### src/rtl/boot_ctrl.sv
// Boot/run sequencer: loads a byte-streamed program into fetch memory,
// then releases the CPU and watches do_halt and a cycle watchdog.
module boot_ctrl #(
  parameter int ADDR_W     = 8,
  parameter int MAX_CYCLES = 10000
) (
  input  logic              CLK,
  input  logic              rst,
  input  logic              in_valid,
  input  logic [7:0]        in_data,
  output logic              in_ready,
  input  logic              start,
  output logic              imem_we,
  output logic [ADDR_W-1:0] imem_addr,
  output logic [15:0]       imem_wdata,
  output logic              cpu_rst,
  input  logic              do_halt,
  output logic [1:0]        status,
  output logic [31:0]       run_cycles
);

  typedef enum logic [3:0] {
    S_LEN_HI, S_LEN_LO, S_DATA_HI, S_DATA_LO,
    S_START, S_RUN, S_HALTED, S_TIMEOUT, S_ERROR
  } state_e;

  localparam logic [32:0] CAP = 33'(1) << ADDR_W;

  state_e            state_q, state_d;
  logic [15:0]       len_q, len_d;
  logic [15:0]       idx_q, idx_d;
  logic [7:0]        hi_q, hi_d;
  logic              we_q, we_d;
  logic [ADDR_W-1:0] addr_q, addr_d;
  logic [15:0]       wdata_q, wdata_d;
  logic [31:0]       cyc_q, cyc_d;
  logic [15:0]       n;
  logic              accept;

  always_ff @(posedge CLK) begin
    if (rst) begin
      state_q <= S_LEN_HI;
      len_q   <= '0;
      idx_q   <= '0;
      hi_q    <= '0;
      we_q    <= 1'b0;
      addr_q  <= '0;
      wdata_q <= '0;
      cyc_q   <= '0;
    end else begin
      state_q <= state_d;
      len_q   <= len_d;
      idx_q   <= idx_d;
      hi_q    <= hi_d;
      we_q    <= we_d;
      addr_q  <= addr_d;
      wdata_q <= wdata_d;
      cyc_q   <= cyc_d;
    end
  end

  always_comb begin
    in_ready = 1'b0;
    unique case (state_q)
      S_LEN_HI, S_LEN_LO,
      S_DATA_HI, S_DATA_LO: in_ready = 1'b1;
      default:              in_ready = 1'b0;
    endcase
  end

  assign accept = in_valid && in_ready;
  assign n      = {len_q[15:8], in_data};

  always_comb begin
    state_d = state_q;
    len_d   = len_q;
    idx_d   = idx_q;
    hi_d    = hi_q;
    we_d    = 1'b0;
    addr_d  = addr_q;
    wdata_d = wdata_q;
    cyc_d   = cyc_q;
    unique case (state_q)
      S_LEN_HI: if (accept) begin
        len_d   = {in_data, 8'h00};
        idx_d   = '0;
        state_d = S_LEN_LO;
      end
      S_LEN_LO: if (accept) begin
        len_d = n;
        if (n == 16'd0)                  state_d = S_START;
        else if ({17'd0, n} > CAP)       state_d = S_ERROR;
        else                             state_d = S_DATA_HI;
      end
      S_DATA_HI: if (accept) begin
        hi_d    = in_data;
        state_d = S_DATA_LO;
      end
      S_DATA_LO: if (accept) begin
        we_d    = 1'b1;
        addr_d  = ADDR_W'(idx_q);
        wdata_d = {hi_q, in_data};
        if (idx_q == len_q - 16'd1) begin
          state_d = S_START;
        end else begin
          idx_d   = idx_q + 16'd1;
          state_d = S_DATA_HI;
        end
      end
      S_START: state_d = S_RUN;
      S_RUN: begin
        if (cyc_q != 32'hFFFF_FFFF) cyc_d = cyc_q + 32'd1;
        // halt takes priority over a watchdog expiry in the same cycle
        if (do_halt)                          state_d = S_HALTED;
        else if (cyc_d == 32'(MAX_CYCLES))    state_d = S_TIMEOUT;
      end
      S_HALTED, S_TIMEOUT, S_ERROR: if (start) begin
        cyc_d   = '0;
        state_d = S_LEN_HI;
      end
      default: state_d = S_LEN_HI;
    endcase
  end

  always_comb begin
    status = 2'd0;
    unique case (state_q)
      S_RUN:              status = 2'd1;
      S_HALTED:           status = 2'd2;
      S_TIMEOUT, S_ERROR: status = 2'd3;
      default:            status = 2'd0;
    endcase
  end

  assign cpu_rst    = (state_q != S_RUN);
  assign imem_we    = we_q;
  assign imem_addr  = addr_q;
  assign imem_wdata = wdata_q;
  assign run_cycles = cyc_q;

endmodule
### config.mk
export PLATFORM = ihp-sg13g2
export DESIGN_NAME = boot_ctrl
export DESIGN_NICKNAME = d
export VERILOG_FILES = /design/src/rtl/boot_ctrl.sv
export SDC_FILE = /design/constraint.sdc
export NUM_CORES = 1
export LEC_CHECK = 0
export ABC_CLOCK_PERIOD_IN_PS = 2200
export BUFFER_PORTS_ARGS = -buffer_cell sg13g2_buf_2
export CORE_MARGIN = 18
export CORE_UTILIZATION = 50
export CTS_CLUSTER_DIAMETER = 30
export DETAILED_ROUTE_END_ITERATION = 10
export PLACE_DENSITY = 0.71
export SETUP_SLACK_MARGIN = 0.15
export SYNTH_ARGS = -nofsm -noshare
export SYNTH_HDL_FRONTEND = slang
export SYNTH_SLANG_ARGS = --single-unit
export TNS_END_PERCENT = 50
### constraint.sdc
create_clock -name CLK -period 2.2 [get_ports CLK]
set_clock_uncertainty 0.15 [all_clocks]
set_input_delay 0.33 -clock CLK [delete_from_list [all_inputs] [get_ports CLK]]
set_output_delay 0.33 -clock CLK [all_outputs]
set_load 0.01 [all_outputs]
== Yosys cells after proc, flatten, opt, wreduce, memory -nomap -nowiden ==
Index checks and enable logic that the tools add are counted.
Word-level totals
  input bits: 13
  word-level logic and storage cells: 76
  bits in latches: 0
  memory bits (read-only): 0
  memories kept: 0
  bits in registers: 101
  output and inout bits: 61
  RAM bits: 0
Cells by class
  divide/modulo/power cells: 0
  order comparisons: 1
  reduce and logical (&&, ||, !) cells: 17
  multiplexer cells: 25
  eq/ne operators: 19
  $add $sub $neg: 3
  $mul: 0
  bitwise gates (word level): 2
  shifts and indexed selects: 0
Operator list (count)
  32-bit 2-to-1 mux: 3
  16-bit 2-to-1 mux: 4
  16-bit case mux with 2 select lines: 2
  32-bit case mux with 2 select lines: 1
  4-bit 2-to-1 mux: 9
  32-bit by 1-bit adder with 32-bit output (second input constant): 1
  32-bit by 14-bit equality test with 1-bit output (second input constant): 1
  32-bit != test (second input constant): 1
  4-bit case mux with 7 select lines: 1
  16-bit by 1-bit adder with 16-bit output (second input constant): 1
  16-bit equality test: 1
  4-bit by 3-bit equality test with 1-bit output (second input constant): 4
  16-bit by 9-bit greater-than comparator with 1-bit output (second input constant): 1
  16-bit zero test: 1
  16-bit by 1-bit subtractor with 16-bit output (second input constant): 1
  2-bit != test (second input constant): 6
  4-bit by 2-bit equality test with 1-bit output (second input constant): 2
  8-bit 2-to-1 mux: 1
  2-bit case mux with 3 select lines: 1
  2-bit AND reduction: 3
  3-bit AND reduction: 2
  6-bit AND reduction: 1
  2-bit nonzero test: 3
  4-bit by 1-bit equality test with 1-bit output (second input constant): 1
  other kinds (12): 15

== Logic depth before layout (Yosys ltp) ==
Gate-level depths: netlist of run 1.
  depth in word-level cells: 7
  gate-level depth with buffers: 13
  gate-level depth less buffers: 10

== Worst setup path before layout of run 1 ==
Ideal clock, no wire load.
  path kind: reg2reg
  from: register len_q[0]
  to: register idx_q[5]
  clock period less this slack: 1.930 ns
  cell stages (with the launch flop): 11
  setup slack: 0.270 ns
  arrival time: 1.658 ns
  data required time: 1.928 ns
  setup time: 0.122 ns
  buffers on the path: 2
  path through: dfrbpq_1 > buf_8 > nor4_2 > nand4_1 > or4_1 > a22oi_1 > and4_2 > and2_1 > buf_8 > or3_2 > mux2_1
On the way
  word-level cells in the longest chain between the ends: 4
RTL lines
  from (decl): line 30  | logic [15:0] len_q, len_d;
  from (signal assigned): line 52  | len_q <= len_d;
  16-bit by 1-bit subtractor with 16-bit output: line 103  | if (idx_q == len_q - 16'd1) begin
  16-bit equality test: line 103
  2-bit != test (no source line)
  4-bit AND reduction (no source line)
  to (signal assigned): line 53  | idx_q <= idx_d;
  to (decl): line 31  | logic [15:0] idx_q, idx_d;
No other way between the ends.
A chain may end at the register's enable or synchronous reset.

== Worst setup path in the final report of run 1 ==
  from: register len_q[3]
  to: register idx_q[10]
The elaborated chain is that of the path after synthesis.

==> flow_summary_export.csv, run 1 <==
group,metric,value,unit
power_and_ir_drop,p_leak,592,nW
power_and_ir_drop,p_per_area,342,mW/mm^2
yosys,synth_cells,748,
final_layout,nets,981,
timing,relSlewSlack,0.811,
timing,rsz0062_at_grt,"no",
placed_design,port_buffers,73,
run,max_cap_violations,0,
setup_path,end_kind,"register",
placed_design,dp_hpwl,17400,microns
drt,routedWlPerCell,23.2,microns
grt,overflow,0,
timing,fmax,517,MHz
drt,wl_metal4,1040,microns
yosys,yosysSeqAreaShare,0.448,
grt,grt.total_usage,0.0900,
floorplanning,ioPinCount,74,
drt,remaining_drc_errors,0,
yosys,synth.ff_latch_count,101,
setup_path,path_class,"register to register",
status,status,"complete, but fails checks",
status,failed_checks,"fanout limit",
final_layout,final_layout_size_suffix_gt1_frac,0.143,
power_and_ir_drop,vdd_ir_drop_max,7.94,mV
drt,drt_iter0_drc,427,
grt,antenna_found_initial,0,
final_layout,fin_area,0.0134,sq mm
grt,grt_pass1_wl,35900,microns
drt,drt-total-wl,22700,microns
placed_design,gp_congestion,0.503,
cts,clk_pin_slew,0.03,ns
grt,grt_max_degree,17,
floorplanning,core_area,0.0219,sq mm
drt,wl_metal3,9800,microns
grt,grt_pass1_vias,5629,
drt,wirelength_metal2,11800,microns
cts,cts_tree,"done",
hold_path,holdCritStartpoint,"in_data[2]",
setup_path,cp_data_arrival_time,1.96,ns
setup_path,required,2.23,ns
cts,clock_latency,0.30,ns
yosys,synth.distinct_cells,40,
timing,worst_hold_slack,0.113,ns
yosys,ys_warn_count,1,
drt,vias,5858,
final_layout,fin_util,0.611,
timing,finalMaxSlewViolations,0,
timing,timing.final.crit_share,0.879,
final_layout,layout_commonest_cell,"nand2_1",
floorplanning,num_tap_cells,0,
cts,cts_sinks,101,
cts,clk_path_buf_depth,2,
drt,ant_nets,0,
power_and_ir_drop,p_total,4.57,mW
floorplanning,die_h,185,microns
cts,cts_made_buffers,17,
floorplanning,dieArea,0.0341,sq mm
floorplanning,initial_core_util,0.506,
setup_path,reg2reg_from,"len_q[3]",
final_layout,area_growth,20.8,%
timing,setup_violations,0,
cts,cts_hold_buf,0,
timing,worst_slew_pin_slew,0.473,ns
setup_path,cp-startpoint,"len_q[3]",
setup_path,critPathLaunchType,"register",
timing,finalSetupTns,0,ns
floorplanning,dieWidth,185,microns
timing,hold_viol,0,
drt,drt_first_pass_iters,4,
final_layout,layout_common_cells,"nand2_1, tiehi, a21oi_1, dfrbpq_1, buf_2",
yosys,synth.cell_area,0.0111,sq mm
floorplanning,num_rows,39,
cts,htree_num_levels,4,
setup_path,crit_fanout,8,
hold_path,hold_path.class,"primary input to register",
yosys,synth_ff_type,"dfrbpq_1",
drt,viasPerCell,6.00,
cts,cts_root_buf,"buf_8",
timing,drv_fanout,1,
yosys,avgSynthCellArea,14.8,sq um
final_layout,num_antenna_cells,0,
placed_design,place_area,0.0123,sq mm
timing,layout_min_cycle_time,1.93,ns
## per-stage QoR
| step | worst slack (ns) | instances |
|---|---|---|
| floorplan | 0.270 | 848 |
| CTS | 0.148 | 959 |
| finish | 0.266 | 977 |
| global placement | 0.173 | 926 |
| global route | 0.150 | 977 |
| detailed placement | 0.0615 | 926 |
## path summary, 6_finish.rpt
check,to,depth (start not counted),slack (ns)
max,idx_q[10],11,0.27
min,hi_q[2],3,0.11
max reg2reg,idx_q[10],11,0.27
min reg2reg,imem_wdata[12],2,0.15
## cell usage after synthesis (all sizes together) (4+ instances only)
library cell | instances | area, sq um
or3 | 5 | 67.1
nand2b | 16 | 145
nor4 | 22 | 316
and4 | 5 | 74.4
o21ai | 62 | 562
mux2 | 13 | 236
a21o | 8 | 102
nor3 | 27 | 259
and2 | 19 | 172
nor2 | 71 | 519
buf | 62 | 651
dfrbpq | 101 | 4950
a21oi | 96 | 876
or4 | 5 | 76.2
nand3 | 17 | 154
nand2 | 112 | 820
a22oi | 12 | 130
xor2 | 4 | 58.1
nand4 | 23 | 250
inv | 29 | 161
and3 | 5 | 63.5
a221oi | 4 | 58.1
nor2b | 13 | 125
xnor2 | 12 | 174
## report_power, final
group | switching, mW | internal, mW
combinational | 0.214 | 0.128
sequential | 0.0270 | 2.54
clock | 0.551 | 1.10
total | 0.792 | 3.77
## worst max-delay path, stage by stage (launching register included)
cell,delay (ns)
dfrbpq_1,0.23
nor4_2,0.16
buf_8,0.12
nand4_1,0.13
buf_1,0.12
xnor2_1,0.10
a22oi_1,0.10
and4_2,0.23
and2_2,0.15
buf_4,0.13
nor3_1,0.06
mux2_1,0.13
## timing repair
action | in CTS | in global routing
hold endpoints to repair | 0 | 0
gates resized for setup | 0 | 20
cloned | 0 | 0
setup endpoints to repair | 34 | 39
setup buffers | 5 | 18
pin swaps | 3 | 12
## sequential cells by signal (all words and copies together), names as in the netlist
signal and flops:
hi_q 8, idx_q 16, imem_addr 8, imem_wdata 16, imem_we 1, len_q 16, run_cycles 32, state_q 4
## per-layer routing
layer / vias up / part of all wire / global-route usage
Metal5: - / 0.0020 / 0
Metal4: 2 / 0.046 / 0.000924
Metal3: 185 / 0.43 / 0.139
Metal2: 2663 / 0.52 / 0.231
Metal1: 3008 / - / -
## cell families (layout without fill, tap and decap cells)
| family | after synthesis | count (layout) | synth area share |
|---|---|---|---|
| simple gates | 344 | 344 | 0.280 |
| mux | 13 | 13 | 0.0213 |
| other cells | 1 | 101 | 0.000657 |
| buf+inv | 91 | 220 | 0.0735 |
| xor+xnor | 16 | 16 | 0.0210 |
| flops | 101 | 101 | 0.448 |
| compound gates | 182 | 182 | 0.156 |
## final cells by class
type,instances,area [sq um]
Inverter,29,161
Fill cell,1183,8510
Clock inverter,11,59.9
Sequential cell,101,4960
Clock buffer,17,749
Timing Repair Buffer,163,1370
Tie cell,101,733
Multi-Input combinational cell,555,5330
Note: power is estimated with default switching activity, not from simulation.
==> run 2, diff against run 1 <==
GPL_TIMING_DRIVEN = 0   (was not set)
==> run 2 against run 1 <==
Highest routed layer unchanged. Non-clock buffer count grew 55. Total power increased by 1.9%. The run still ends with fanout limit unresolved. Clock-buffer cell count stayed put.
==> flow_summary_export.csv, run 2 (same netlist as run 1, synthesis figures left out) <==
group,metric,value,unit
setup_path,critPathLaunchType,"register",
cts,cts_made_buffers,17,
power_and_ir_drop,p_leak,548,nW
final_layout,area_growth,28.8,%
power_and_ir_drop,p_int,3.83,mW
floorplanning,dieArea,0.0341,sq mm
grt,grt_pass1_wl,38200,microns
cts,cts_root_buf,"buf_8",
setup_path,r2r_slack,0.14,ns
final_layout,layout_common_cells,"nand2_1, buf_1, tiehi",
cts,htree_num_levels,4,
timing,relSlewSlack,0.808,
power_and_ir_drop,p_switching,0.825,mW
cts,cts_hold_buf,0,
timing,fmax,484,MHz
floorplanning,die_h,185,microns
timing,timing.final.crit_share,0.938,
drt,routedWlPerCell,23.7,microns
drt,viasPerCell,5.81,
power_and_ir_drop,switching_share,0.177,
floorplanning,num_tap_cells,0,
grt,grt_pass1_vias,5897,
timing,drv_fanout,1,
status,failed_checks,"fanout limit",
power_and_ir_drop,clock_power_share,0.358,
timing,worst_hold_slack,0.110,ns
final_layout,layout_commonest_cell,"nand2_1",
drt,drt_first_pass_iters,4,
placed_design,dp_hpwl,18100,microns
setup_path,rr_worst_depth,15,
grt,overflow,0,
setup_path,path_class,"register to register",
drt,remaining_drc_errors,0,
placed_design,port_buffers,71,
floorplanning,num_rows,39,
power_and_ir_drop,vdd_ir_drop_max,9.30,mV
timing,setup_violations,0,
drt,drt-total-wl,24500,microns
run,max_cap_violations,0,
timing,rsz0062_at_grt,"yes",
final_layout,largest_reg_flops,32,
timing,hold_viol,0,
timing,layout_min_cycle_time,2.06,ns
grt,grt.total_usage,0.0966,
setup_path,crit_fanout,8,
setup_path,worstSetupEndpoint,"idx_q[4]",
final_layout,nets,1036,
final_layout,fin_area,0.0142,sq mm
cts,clk_path_buf_depth,2,
placed_design,place_area,0.0127,sq mm
power_and_ir_drop,p_per_area,327,mW/mm^2
hold_path,hold_path.class,"primary input to register",
grt,antenna_found_initial,0,
drt,ant_nets,0,
cts,clock_latency,0.30,ns
setup_path,end_kind,"register",
final_layout,fillers,1168,
placed_design,gp_congestion,0.495,
setup_path,reg2reg_from,"len_q[0]",
drt,vias,5993,
drt,drt_iter0_drc,386,
setup_path,required,2.24,ns
final_layout,multi_input_area,0.00538,sq mm
final_layout,seqCellArea,0.00496,sq mm
final_layout,num_antenna_cells,0,
setup_path,cp_data_arrival_time,2.10,ns
final_layout,fin_util,0.651,
floorplanning,dieWidth,185,microns
cts,cts_sinks,101,
timing,worst_slew_pin_slew,0.482,ns
final_layout,final_layout_size_suffix_gt1_frac,0.172,
status,status,"complete, but fails checks",
setup_path,cp-startpoint,"len_q[0]",
floorplanning,initial_core_util,0.506,
power_and_ir_drop,share_comb_of_total_power,0.091,
floorplanning,ioPinCount,74,
power_and_ir_drop,pwr-share-seq,0.551,
floorplanning,core_area,0.0219,sq mm
timing,finalMaxSlewViolations,0,
grt,grt_max_degree,17,
setup_path,r2r-end,"idx_q[4]",
cts,clk_pin_slew,0.03,ns
cts,cts_tree,"done",
-- run 2: changes by cell type in the layout (fill, tap and decap cells not counted), sizes merged --
cell  before  now
buf      180  235
-- run 2: worst min path at each step --
| stage | start | endpoint | slack, ns | cells after the start |
|---|---|---|---|---|
| after global routing | in_data[3] | hi_q[3] | 0.09 | 3 |
| after detailed placement | hi_q[4] | imem_wdata[12] | 0.13 | 2 |
| after global placement | hi_q[3] | imem_wdata[11] | 0.13 | 2 |
| final | in_data[2] | imem_wdata[2] | 0.11 | 3 |
| after floorplan | hi_q[2] | imem_wdata[10] | 0.12 | 2 |
| after CTS | in_data[2] | hi_q[2] | 0.08 | 3 |
-- run 2: final cells by class --
class | instances | area share
Sequential cell | 101 | 0.348
Timing Repair Buffer | 156 | 0.103
Tie cell | 101 | 0.0515
Clock inverter | 11 | 0.00420
Buffer | 62 | 0.0510
Clock buffer | 17 | 0.0526
Inverter | 29 | 0.0113
Multi-Input combinational cell | 555 | 0.378
-- run 2: power by group through the flow --
stage	sequential [mW]	combinational, mW	clock [mW]
floorplan	2.58	0.255	0
global placement	2.58	0.335	0
detailed placement	2.58	0.354	0
CTS	2.56	0.375	1.70
global route	2.56	0.467	1.76
finish	2.56	0.424	1.67
-- run 2: what timing repair did --
item	in CTS	in global routing
resized for setup	21	41
pin swaps	11	27
endpoints found under the setup margin	47	46
setup buffers	20	30
-- run 2: metal layers --
metal | up-vias | track usage | wire (microns)
Metal5 | - | 0 | 8
Metal4 | 2 | 0.000660 | 832
Metal3 | 154 | 0.154 | 11000
Metal2 | 2718 | 0.242 | 12700
Metal1 | 3119 | - | -
-- run 2: worst max-delay path: stages, from the launching register on --
cell,delay (ns)
dfrbpq_2,0.18
buf_8,0.08
nor4_2,0.14
buf_2,0.15
buf_2,0.10
nand4_1,0.16
mux2_1,0.18
o21ai_1,0.13
a21oi_2,0.06
and2_1,0.10
buf_8,0.08
buf_16,0.08
buf_16,0.07
buf_16,0.07
or4_2,0.20
nand2_2,0.04
-- run 2: stage by stage --
stage	setup slack [ns]	setup TNS [ns]	power (mW)	std cells
finish	0.136	0	4.65	1032
global route	0.0301	0	4.79	1032
CTS	0.144	0	4.63	1002
detailed placement	-0.382	-5.95	2.94	954
global placement	0.0264	0	2.92	919
floorplan	0.270	0	2.83	848
==> run 3, diff against run 2 <==
ABC_AREA = 1   (was not set)
PLACE_DENSITY = 0.72   (was 0.71)
==> run 3 against run 2 <==
The flow finishes with violations (fanout limit, setup timing). Critical path depth up 7. Global-route usage down 0.11 points. Synthesized cell count down 6.7%. Cell count down 3.4%. Worst hold slack worse by 0.013 ns. Sequential power up 11%. Design area down 3.4%. Flip-flop and latch count unchanged. Sequential share of layout area up 1.3 points. Critical endpoint is now state_q[3]. Largest cell class is now sequential cells.
==> flow_summary_export.csv, run 3 <==
group,metric,value,unit
grt,grt_pass1_wl,35400,microns
yosys,synth.cell_area,0.0101,sq mm
timing,finalSetupTns,-14.90,ns
power_and_ir_drop,p_per_area,419,mW/mm^2
final_layout,area_growth,35.8,%
power_and_ir_drop,p_total,5.76,mW
timing,timing.final.crit_share,1.26,
yosys,yosysTopAreaCellShare,0.488,
yosys,synth.ff_latch_count,101,
floorplanning,num_rows,37,
timing,drv_fanout,1,
power_and_ir_drop,clock_power_share,0.291,
timing,layout_min_cycle_time,2.78,ns
final_layout,largest_reg_flops,32,
power_and_ir_drop,p_switching,1.40,mW
yosys,synth_cells,698,
power_and_ir_drop,switching_share,0.243,
grt,overflow,0,
grt,grt.total_usage,0.0955,
floorplanning,die_h,178,microns
cts,cts_made_buffers,17,
run,max_cap_violations,0,
floorplanning,num_tap_cells,0,
floorplanning,ioPinCount,74,
floorplanning,core_area,0.0199,sq mm
yosys,yosys.area.top_type,"dfrbpq_1",
timing,setup_violations,49,
hold_path,hold_path.class,"primary input to register",
final_layout,fin_util,0.692,
drt,wl_metal3,9000,microns
yosys,avgSynthCellArea,14.5,sq um
power_and_ir_drop,pwr-share-seq,0.492,
drt,wirelength_metal2,12600,microns
timing,rsz0062_at_grt,"yes",
placed_design,dp_hpwl,16300,microns
drt,routedWlPerCell,23.2,microns
placed_design,gp_congestion,0.526,
timing,worst_slew_pin_slew,0.349,ns
status,failed_checks,"fanout limit, setup timing",
setup_path,path_class,"register to register",
drt,wl_metal4,1530,microns
yosys,yosys.cell_count.top_type,"dfrbpq_1",
cts,clock_latency,0.30,ns
drt,drt-total-wl,23100,microns
yosys,yosysSeqAreaShare,0.488,
timing,relSlewSlack,0.861,
setup_path,critPathLaunchType,"register",
final_layout,nets,1001,
setup_path,required,2.23,ns
power_and_ir_drop,share_comb_of_total_power,0.217,
floorplanning,dieArea,0.0318,sq mm
timing,hold_viol,0,
cts,cts_tree,"done",
power_and_ir_drop,p_int,4.36,mW
setup_path,r2r_slack,-0.58,ns
final_layout,num_antenna_cells,0,
drt,remaining_drc_errors,0,
power_and_ir_drop,vdd_ir_drop_max,10.4,mV
final_layout,final_layout_size_suffix_gt1_frac,0.213,
drt,ant_nets,0,
drt,drt_iter0_drc,406,
drt,vias,5725,
final_layout,layout_common_cells,"buf_1, tiehi, inv_1",
cts,cts_sinks,101,
grt,grt_max_degree,17,
status,status,"complete, but fails checks",
floorplanning,initial_core_util,0.510,
setup_path,rr_worst_depth,22,
timing,fmax,360,MHz
placed_design,place_area,0.0118,sq mm
timing,fin_ws,-0.576,ns
floorplanning,dieWidth,178,microns
drt,viasPerCell,5.74,
grt,antenna_found_initial,0,
setup_path,cp_data_arrival_time,2.81,ns
yosys,synth.distinct_cells,28,
drt,drt_first_pass_iters,4,
setup_path,end_kind,"register",
cts,htree_num_levels,4,
placed_design,port_buffers,72,
yosys,synthTopCellsByArea,"dfrbpq_1, a21oi_1, nand2_1",
final_layout,layout_commonest_cell,"buf_1",
power_and_ir_drop,p_leak,476,nW
yosys,ys_warn_count,1,
cts,cts_hold_buf,0,
final_layout,fin_area,0.0138,sq mm
setup_path,crit_fanout,5,
hold_path,min_path_cells,3,
timing,finalMaxSlewViolations,0,
grt,grt_pass1_vias,5546,
cts,clk_pin_slew,0.03,ns
yosys,synth_ff_type,"dfrbpq_1",
yosys,ys_top_cells_by_count,"dfrbpq_1, inv_1, a21oi_1",
cts,clk_path_buf_depth,2,
cts,cts_root_buf,"buf_8",
## run 3: kinds of logic after synthesis
logic type	share of synthesized area
flip-flops	0.488
AO/OA/AOI/OAI	0.162
buffers and inverters	0.0781
other	0.000716
AND/OR/NAND/NOR	0.217
XOR/XNOR	0.0530
## run 3: stage by stage
stage / hold WS [ns] / std cells / setup WS [ns]
global route: 0.0723 / 997 / -0.827
floorplan: 0.119 / 798 / -0.445
global placement: 0.130 / 870 / -0.837
finish: 0.0964 / 997 / -0.576
CTS: 0.0804 / 972 / -0.442
detailed placement: 0.139 / 898 / -0.937
## run 3: what timing repair did
action,CTS,global route
gates resized for setup,66,41
setup buffers,46,25
endpoints found under the hold margin,0,0
setup endpoints to repair,52,68
pin swaps,35,42
## run 3: area by class of cell
class	instances	area (sq um)
Clock inverter	11	59.9
Buffer	32	397
Tie cell	101	733
Sequential cell	101	4960
Multi-Input combinational cell	473	4650
Clock buffer	17	749
Timing Repair Buffer	171	1670
Inverter	91	526
Fill cell	915	6120
## run 3: per-layer routing
layer,GRT usage,part of all wire,up-vias
Metal1,-,-,2863
Metal2,0.256,0.54,2586
Metal3,0.135,0.39,274
Metal4,0.00498,0.066,2
Metal5,0,0.00056,-
## run 3: power by group through the flow
stage	clock network (mW)	logic (mW)	registers [mW]
2_1_floorplan	0	0.739	2.83
3_3_place_gp	0	0.964	2.85
5_1_grt	1.78	1.38	2.84
3_5_place_dp	0	1.03	2.85
6_report	1.68	1.25	2.83
4_1_cts	1.71	1.21	2.83
## run 3: worst max-delay path: stages, from the launching register on
cell and delay (ns):
dfrbpq_2 0.21, inv_4 0.03, nor3_2 0.11, nand4_1 0.16, nor3_2 0.13, nand4_1 0.11, buf_2 0.11, nor3_2 0.08
buf_2 0.10, nand4_1 0.12, buf_4 0.12, nor4_2 0.22, buf_1 0.12, buf_1 0.07, nand3_1 0.12, nor3_1 0.15
nor2_1 0.10, nor2b_2 0.11, nand3_1 0.06, nand2_2 0.09, nand2_2 0.07, nand2_1 0.06, nor2b_2 0.08
## run 3: final timing paths
path,from,end
max,run_cycles[2],state_q[3]
min,in_data[7],len_q[7]
max reg2reg,run_cycles[2],state_q[3]
min reg2reg,hi_q[4],hi_q[4]
